File: config.mk
export PLATFORM = ihp-sg13g2
export DESIGN_NAME = uart_rx
export DESIGN_NICKNAME = d
export VERILOG_FILES = /design/src/rtl/uart_pkg.sv /design/src/rtl/uart_rx_sync.sv /design/src/rtl/uart_rx.sv
export SDC_FILE = /design/constraint.sdc
export NUM_CORES = 1
export LEC_CHECK = 0
export ABC_CLOCK_PERIOD_IN_PS = 1300
export BUFFER_PORTS_ARGS = -buffer_cell sg13g2_buf_2
export CAP_MARGIN = 30
export CORE_MARGIN = 25
export CORE_UTILIZATION = 55
export CTS_CLUSTER_DIAMETER = 200
export DETAILED_ROUTE_END_ITERATION = 6
export GPL_ROUTABILITY_DRIVEN = 0
export PLACE_DENSITY_LB_ADDON = 0.05
export SYNTH_ARGS = -nofsm -noshare
export SYNTH_HDL_FRONTEND = slang
export SYNTH_HIERARCHICAL = 1
export SYNTH_SLANG_ARGS = --single-unit
File: constraint.sdc
create_clock -name clk -period 1.3 [get_ports clk]
set_input_delay 0.065 -clock clk [delete_from_list [all_inputs] [get_ports clk]]
set_output_delay 0.065 -clock clk [all_outputs]
set_load 0.1 [all_outputs]
File: src/rtl/uart_pkg.sv
// uart_pkg: shared parity encodings, FSM state constants and baud divisor helper
package uart_pkg;
  localparam int PAR_NONE = 0;
  localparam int PAR_ODD  = 1;
  localparam int PAR_EVEN = 2;
  typedef logic [2:0] state_t;
  localparam state_t ST_IDLE   = 3'd0;
  localparam state_t ST_START  = 3'd1;
  localparam state_t ST_DATA   = 3'd2;
  localparam state_t ST_PARITY = 3'd3;
  localparam state_t ST_STOP   = 3'd4;
  function automatic int clks_per_bit(input int clk_freq, input int baud_rate);
    return clk_freq / baud_rate;
  endfunction
endpackage

File: src/rtl/uart_rx_sync.sv
// uart_rx_sync: 2-FF synchronizer for the rx line plus falling-edge detect
module uart_rx_sync (
  input  logic clk,
  input  logic rst,
  input  logic rx,
  output logic rx_s,
  output logic fall
);
  logic s1, s2, s3;
  always_ff @(posedge clk or posedge rst)
    if (rst) {s1, s2, s3} <= 3'b111;
    else {s1, s2, s3} <= {rx, s1, s2};
  assign rx_s = s2;
  assign fall = s3 & ~s2;
endmodule

File: src/rtl/uart_rx.sv
// uart_rx: oversampling UART receiver with ready/acknowledge handshake
module uart_rx
  import uart_pkg::*;
#(
  parameter int CLK_FREQ   = 50_000_000,
  parameter int BAUD_RATE  = 9600,
  parameter int DATA_LEN   = 8,
  parameter int PARITY_BIT = 0,
  parameter int STOP_BIT   = 1
) (
  input  logic                clk,
  input  logic                rst,
  input  logic                rx,
  input  logic                data_readed,
  output logic [DATA_LEN-1:0] out_data,
  output logic                data_ready,
  output logic                overwritten,
  output logic                parity_error
);
  localparam int CPB = clks_per_bit(CLK_FREQ, BAUD_RATE);
  localparam int CW = $clog2(CPB + 1);
  localparam logic [CW-1:0] FULL = CW'(CPB - 1);
  localparam logic [CW-1:0] HALF = CW'(CPB / 2 - 1);
  localparam logic [3:0] LAST_D = 4'(DATA_LEN - 1);
  localparam logic [3:0] LAST_S = 4'(STOP_BIT - 1);
  logic rx_s, fall, tick, par_exp, perr, done;
  state_t state;
  logic [CW-1:0] cnt;
  logic [3:0] bit_cnt;
  logic [DATA_LEN-1:0] sh;
  uart_rx_sync u_sync (.clk(clk), .rst(rst), .rx(rx), .rx_s(rx_s), .fall(fall));
  always_comb begin
    tick = cnt == ((state == ST_START) ? HALF : FULL);
    par_exp = (PARITY_BIT == PAR_EVEN) ? ^sh : ~^sh;
  end
  // START samples at half a bit, every later state at full-bit intervals (mid-bit)
  always_ff @(posedge clk or posedge rst) begin
    if (rst) begin
      state   <= ST_IDLE;
      cnt     <= '0;
      bit_cnt <= '0;
      sh      <= '0;
      perr    <= 1'b0;
      done    <= 1'b0;
    end else begin
      done <= 1'b0;
      cnt  <= (state == ST_IDLE || tick) ? '0 : cnt + 1'b1;
      case (state)
        ST_IDLE: if (fall) begin
          state   <= ST_START;
          bit_cnt <= '0;
          perr    <= 1'b0;
        end
        ST_START: if (tick) state <= rx_s ? ST_IDLE : ST_DATA;
        ST_DATA: if (tick) begin
          sh      <= {rx_s, sh[DATA_LEN-1:1]};
          bit_cnt <= (bit_cnt == LAST_D) ? '0 : bit_cnt + 1'b1;
          if (bit_cnt == LAST_D) state <= (PARITY_BIT == PAR_NONE) ? ST_STOP : ST_PARITY;
        end
        ST_PARITY: if (tick) begin
          perr  <= rx_s != par_exp;
          state <= ST_STOP;
        end
        ST_STOP: if (tick) begin
          bit_cnt <= bit_cnt + 1'b1;
          done    <= rx_s && bit_cnt == LAST_S;
          if (!rx_s || bit_cnt == LAST_S) state <= ST_IDLE;
        end
        default: state <= ST_IDLE;
      endcase
    end
  end
  // a completing frame takes priority over a same-cycle acknowledge
  always_ff @(posedge clk or posedge rst) begin
    if (rst) begin
      out_data     <= '0;
      data_ready   <= 1'b0;
      overwritten  <= 1'b0;
      parity_error <= 1'b0;
    end else if (done) begin
      out_data     <= sh;
      parity_error <= perr;
      data_ready   <= 1'b1;
      overwritten  <= data_ready & ~data_readed;
    end else if (data_readed) begin
      data_ready  <= 1'b0;
      overwritten <= 1'b0;
    end
  end
endmodule

==> flow_summary.ini, run 1 <==
[run_status]
status = finished, final reports clean

[grt]
grtUsagemetal2 = 0.1242
grt_pass1_wl_um = 9655
top_usage_layer = Metal2
antenna_found_initial = 0
grt_pass1_vias = 1635
grt_util_metal4 = 0
grt-ovfl-total = 0
grt.total_usage = 0.04780
grtUsagemetal3 = 0.07290
grt_max_degree = 9

[pwr]
power_density_mw_per_mm2 = 638.3
vdd_drop_max_mv = 6.087
leakage_nw = 172.2

[timing]
fmax_mhz = 823.8
drv_slew = 0
skew_ns = 0.009447
hold_violations = 0
setup_viol = 0
fin_crit_sh = 0.9337
relSlewSlack = 0.8875
fin_setup_tns_ns = 0
tightest_slew_ns = 0.2821
rsz0062_at_grt = false
min_period_ns = 1.214
drv_fanout = 0

[die]
start_util = 0.5883
die_w_um = 134.5
die_y_um = 134.5
core-area_mm2 = 0.006668
rows = 21
die-area_mm2 = 0.01808
ios = 15
taps = 0

[worst_setup_path]
cp_slowest_cell = dfrbpq_1
arrival_ns = 1.32
worstPathCellList = nor2b_1, and4_1, mux2_1, nand4_1, buf_4, mux2_1
worstReg2RegStart = cnt[3]
worst_path_largest_cell_delay_ns = 0.22
critPathKind = flop to flop
startpoint_type = flop
cp_num_buf_inv = 1
reg2reg_to = sh[3]
rr_worst_depth = 6
cp_max_fo = 8
cpLargestDelayFamily = simple AND/OR/NAND/NOR gates
worstPathRequired_ns = 1.40
crit_top_cell = mux2_1
timing.reg2reg.setup_slack_ns = 0.09
cp-end-kind = flop

[synthesis]
synth_area_per_cell_um2 = 19.52
syn_nets = 205
ys_types = 27
ys_ff_latch = 44
ys_warn_count = 4
syn_area_mm2 = 0.003923
ys_seq_area_frac = 0.5495
syn_inst = 201

[cells_and_area]
multi_input_area_mm2 = 0.001611
diodes = 0
fillerInstances = 320
ff_latch_area_mm2 = 0.002163
final_nets = 241
area_delta_synth_final_pct = 9.251
finalNonFillerCells = 239
layout-drive-gt1-share = 0.1674

[place]
hpwl_um = 4410
dp.cells = 224
io_buffers = 14

[routing]
drtPass1Iterations = 4
drcViolationCount = 0
drt-total-wl_um = 5761
wl_per_cell_um = 24.10
via_per_inst = 6.406
vias = 1531
ant_nets = 0
first_iter_violations = 67

[cts]
h-tree-depth = 3
root_buffer = buf_4
clk_path_buf_depth = 2
numClockSinks = 44
cts_tree = built
cts_buffers = 9
path_clk_slew_ns = 0.05
insertion_delay_ns = 0.23

[hold_path]
min_path_type = input pin to asynchronous set/reset pin

[flow_run]
drv_cap = 0
==> logic make-up (layout without fill, tap and decap cells) <==
family | count (synthesis) | in the layout | synth area share
buf+inv | 19 | 57 | 0.04163
simple gates | 80 | 80 | 0.1961
mux | 20 | 20 | 0.09251
flops | 44 | 44 | 0.5495
xor+xnor | 21 | 21 | 0.07771
compound gates | 17 | 17 | 0.04254
==> how the worst max path moves through the flow <==
stage	cells after the start	slack, ns	end	startpoint
after floorplan	7	0.13	sh[2]	cnt[5]
after global placement	6	0.08	sh[3]	cnt[6]
after detailed placement	6	0.05	sh[3]	cnt[10]
after CTS	6	0.03	sh[3]	cnt[5]
after global routing	6	0.002	sh[3]	cnt[9]
final	6	0.09	sh[3]	cnt[3]
==> sequential cells by signal (all words and copies together), names as in the netlist, 3 cells and up <==
signal and cells:
state 3, bit_cnt 4, sh 8, out_data 8, cnt 13
==> power breakdown <==
| group | switching, W | total, W | internal, W |
|---|---|---|---|
| sequential | 0.0000423 | 0.00196 | 0.00192 |
| clock | 0.000296 | 0.000559 | 0.000264 |
| combinational | 0.000123 | 0.000216 | 0.0000929 |
| total | 0.000461 | 0.00274 | 0.00227 |
==> layer usage <==
layer,wire length (um),vias up
Metal5,0,-
Metal4,249,0
Metal3,2493,48
Metal2,3019,685
Metal1,-,798
==> area by class of cell <==
| type | count | area share |
|---|---|---|
| clock buffer | 9 | 0.03048 |
| inverter | 10 | 0.01270 |
| multi-input combinational | 138 | 0.3760 |
| clock inverter | 4 | 0.005080 |
| sequential | 44 | 0.5047 |
| timing repair buffer | 34 | 0.07113 |
==> what timing repair did <==
item                                    in CTS  in global routing
setup buffers                                0                  0
gates resized for setup                      0                  7
hold endpoints to repair                     2                  0
hold buffers                                 2                  0
endpoints found under the setup margin       0                 10
==> metrics by stage <==
step	setup WS [ns]	hold slack [ns]	total power (W)	util	area (um2)
after floorplan	0.1350	0.1158	0.002129	-	3923
after global placement	0.07744	0.1796	0.002182	0.6120	4081
after detailed placement	0.05158	0.1797	0.002191	0.6120	4081
after CTS	0.02521	0.08367	0.002753	0.6397	4266
after global routing	0.002312	0.07579	0.002847	0.6427	4286
final	0.08616	0.09351	0.002735	0.6427	4286
==> Yosys cell counts <==
library cell  number  share of area
dfrbpq_1          44           0.55
mux2_1            20          0.093
nor2_1            16          0.030
xnor2_1           11          0.041
inv_1             10          0.014
nand3_1           10          0.023
xor2_1            10          0.037
nand2_1            9          0.017
nand4_1            9          0.025
and2_1             8          0.019
o21ai_1            7          0.016
a21oi_1            6          0.014
nor2b_1            6          0.014
and4_1             5          0.019
nor2b_2            5          0.016
buf_1              4         0.0074
a21o_1             3         0.0097
nand2b_1           3         0.0069
nor3_1             3         0.0069
nor4_1             3         0.0083
buf_2              2         0.0046
buf_8              2          0.012
a22oi_1            1         0.0028
and3_1             1         0.0032
buf_4              1         0.0037
nor4_2             1         0.0056
or4_1              1         0.0037
==> cell usage in the layout, fill, tap and decap left out <==
master / n
dfrbpq_1: 40
mux2_1: 20
buf_2: 18
nor2_1: 16
inv_1: 14
buf_1: 13
xnor2_1: 11
xor2_1: 10
nand3_1: 10
buf_4: 10
nand2_1: 9
nand4_1: 9
and2_1: 8
nor2b_2: 7
o21ai_1: 7
a21oi_1: 6
and4_1: 5
nor2b_1: 4
dfrbpq_2: 4
nor3_1: 3
a21o_1: 3
nor4_1: 3
nand2b_1: 3
dlygate4sd3_1: 2
nor4_2: 1
or4_1: 1
and3_1: 1
a22oi_1: 1
Power figures use the tool's default switching activity.
==> run 2, diff against run 1 <==
--- a/config.mk
+++ b/config.mk
@@ -13,7 +13,7 @@
 export CTS_CLUSTER_DIAMETER = 200
 export DETAILED_ROUTE_END_ITERATION = 6
 export GPL_ROUTABILITY_DRIVEN = 0
-export PLACE_DENSITY_LB_ADDON = 0.05
+export PLACE_DENSITY = 0.88
 export SYNTH_ARGS = -nofsm -noshare
 export SYNTH_HDL_FRONTEND = slang
 export SYNTH_HIERARCHICAL = 1
==> constraint.sdc (replaced) <==
create_clock -name clk -period 1.3 [get_ports clk]
set_input_delay 0.065 -clock clk [delete_from_list [all_inputs] [get_ports clk]]
set_output_delay 0.065 -clock clk [all_outputs]
set_load 0.05 [all_outputs]
==> flow_summary.ini, run 2 (same netlist as run 1, synthesis figures left out) <==
[run_status]
status = finished, final reports clean

[cts]
cts_buffers = 9
cts_tree = built
clk_path_buf_depth = 2
numClockSinks = 44
root_buffer = buf_4
path_clk_slew_ns = 0.05
insertion_delay_ns = 0.24
cts_setup_buffers = 0
h-tree-depth = 3

[grt]
grt_pass1_vias = 1566
grt_pass1_wl_um = 9324
antenna_found_initial = 0
grt-ovfl-total = 0
grt.total_usage = 0.04600
grt_max_degree = 9

[timing]
hold_slack_ns = 0.08335
min_period_ns = 1.216
fin_crit_sh = 0.9356
setup_viol = 0
skew_ns = 0.009768
hold_violations = 0
fin_setup_tns_ns = 0
drv_fanout = 0
fmax_mhz = 822.2
rsz0062_at_grt = false
tightest_slew_ns = 0.2184
relSlewSlack = 0.9129
drv_slew = 0

[die]
die-area_mm2 = 0.01808
rows = 21
die_w_um = 134.5
taps = 0
ios = 15
core-area_mm2 = 0.006668
die_y_um = 134.5
start_util = 0.5883

[worst_setup_path]
cp-end-kind = flop
worstPathCellList = nor2b_2, and4_1, mux2_1, nand4_1, buf_4, mux2_1
cp_slowest_cell = dfrbpq_1
crit_top_cell = mux2_1
startpoint_type = flop
arrival_ns = 1.33
cp_max_fo = 8
worst_path_largest_cell_delay_ns = 0.23
critPathKind = flop to flop
worstPathRequired_ns = 1.41

[cells_and_area]
final_nets = 241
largest_reg_flops = 13
top_regs = cnt x13, out_data x8, sh x8
diodes = 0
max_flop_register = cnt
final_cell_mix = 44 x dfrbpq_1, 20 x mux2_1, 20 x buf_2
area_delta_synth_final_pct = 9.066
fin_area_mm2 = 0.004278
layout-drive-gt1-share = 0.1548
layout_commonest_cell = dfrbpq_1

[pwr]
vdd_drop_max_mv = 7.004
leakage_nw = 177.1
power_density_mw_per_mm2 = 638.6

[routing]
vias = 1474
wl_per_cell_um = 22.56
drt-total-wl_um = 5391
via_per_inst = 6.167
first_iter_violations = 47
drtPass1Iterations = 4
ant_nets = 0
drcViolationCount = 0

[place]
post_dp_cell_area_mm2 = 0.004082
hpwl_um = 4039
io_buffers = 14

[flow_run]
drv_cap = 0

[hold_path]
min_path_type = input pin to asynchronous set/reset pin
-- run 2: area by class of cell --
cell class,count,area [um2]
Clock inverter,4,21.77
Multi-Input combinational cell,138,1608
Fill cell,301,2390
Timing Repair Buffer,34,308.4
Inverter,10,54.43
Sequential cell,44,2156
Clock buffer,9,130.6
-- run 2: routing by layer --
layer,vias up,global-route usage,routed length (um)
Metal1,797,-,-
Metal2,644,0.1219,2917
Metal3,33,0.06834,2355
Metal4,0,0,117
Metal5,-,0,0
-- run 2: what timing repair did --
item | in CTS | in global routing
setup endpoints to repair | 0 | 11
resized for setup | 0 | 3
endpoints found under the hold margin | 2 | 0
hold buffers | 2 | 0
-- run 2: worst paths after layout --
kind / start / end / slack (ns) / depth (start not counted)
setup / recovery: cnt[6] / sh[6] / 0.08 / 6
hold / removal: rst / u_sync/s3 / 0.08 / 2
setup reg to reg: cnt[6] / sh[6] / 0.08 / 6
hold reg to reg: u_sync/s1 / u_sync/rx_s / 0.20 / 0
max in group asynchronous: rst / sh[1] / 0.77 / 4
min in group clk: u_sync/s1 / u_sync/rx_s / 0.20 / 0
-- run 2: power by group --
group | internal, W | switching [W] | total [W]
clock | 0.000263 | 0.000303 | 0.000567
sequential | 0.00191 | 0.0000442 | 0.00196
combinational | 0.0000914 | 0.000115 | 0.000207
-- run 2: per-stage QoR --
stage	std cells	total power [W]	util	setup slack, ns
finish	239	0.002732	0.6416	0.08372
CTS	239	0.002742	0.6400	0.03047
global placement	224	0.002177	0.6122	0.1024
detailed placement	224	0.002184	0.6122	0.07219
floorplan	201	0.002129	-	0.1350
global route	239	0.002835	0.6416	0.002831
-- run 2: critical path, delay by kind of cell, from the launching register on --
| kind | cells | cell delay (ns) |
|---|---|---|
| buf+inv | 1 | 0.14 |
| mux | 2 | 0.28 |
| simple gates | 3 | 0.45 |
| flops | 1 | 0.23 |
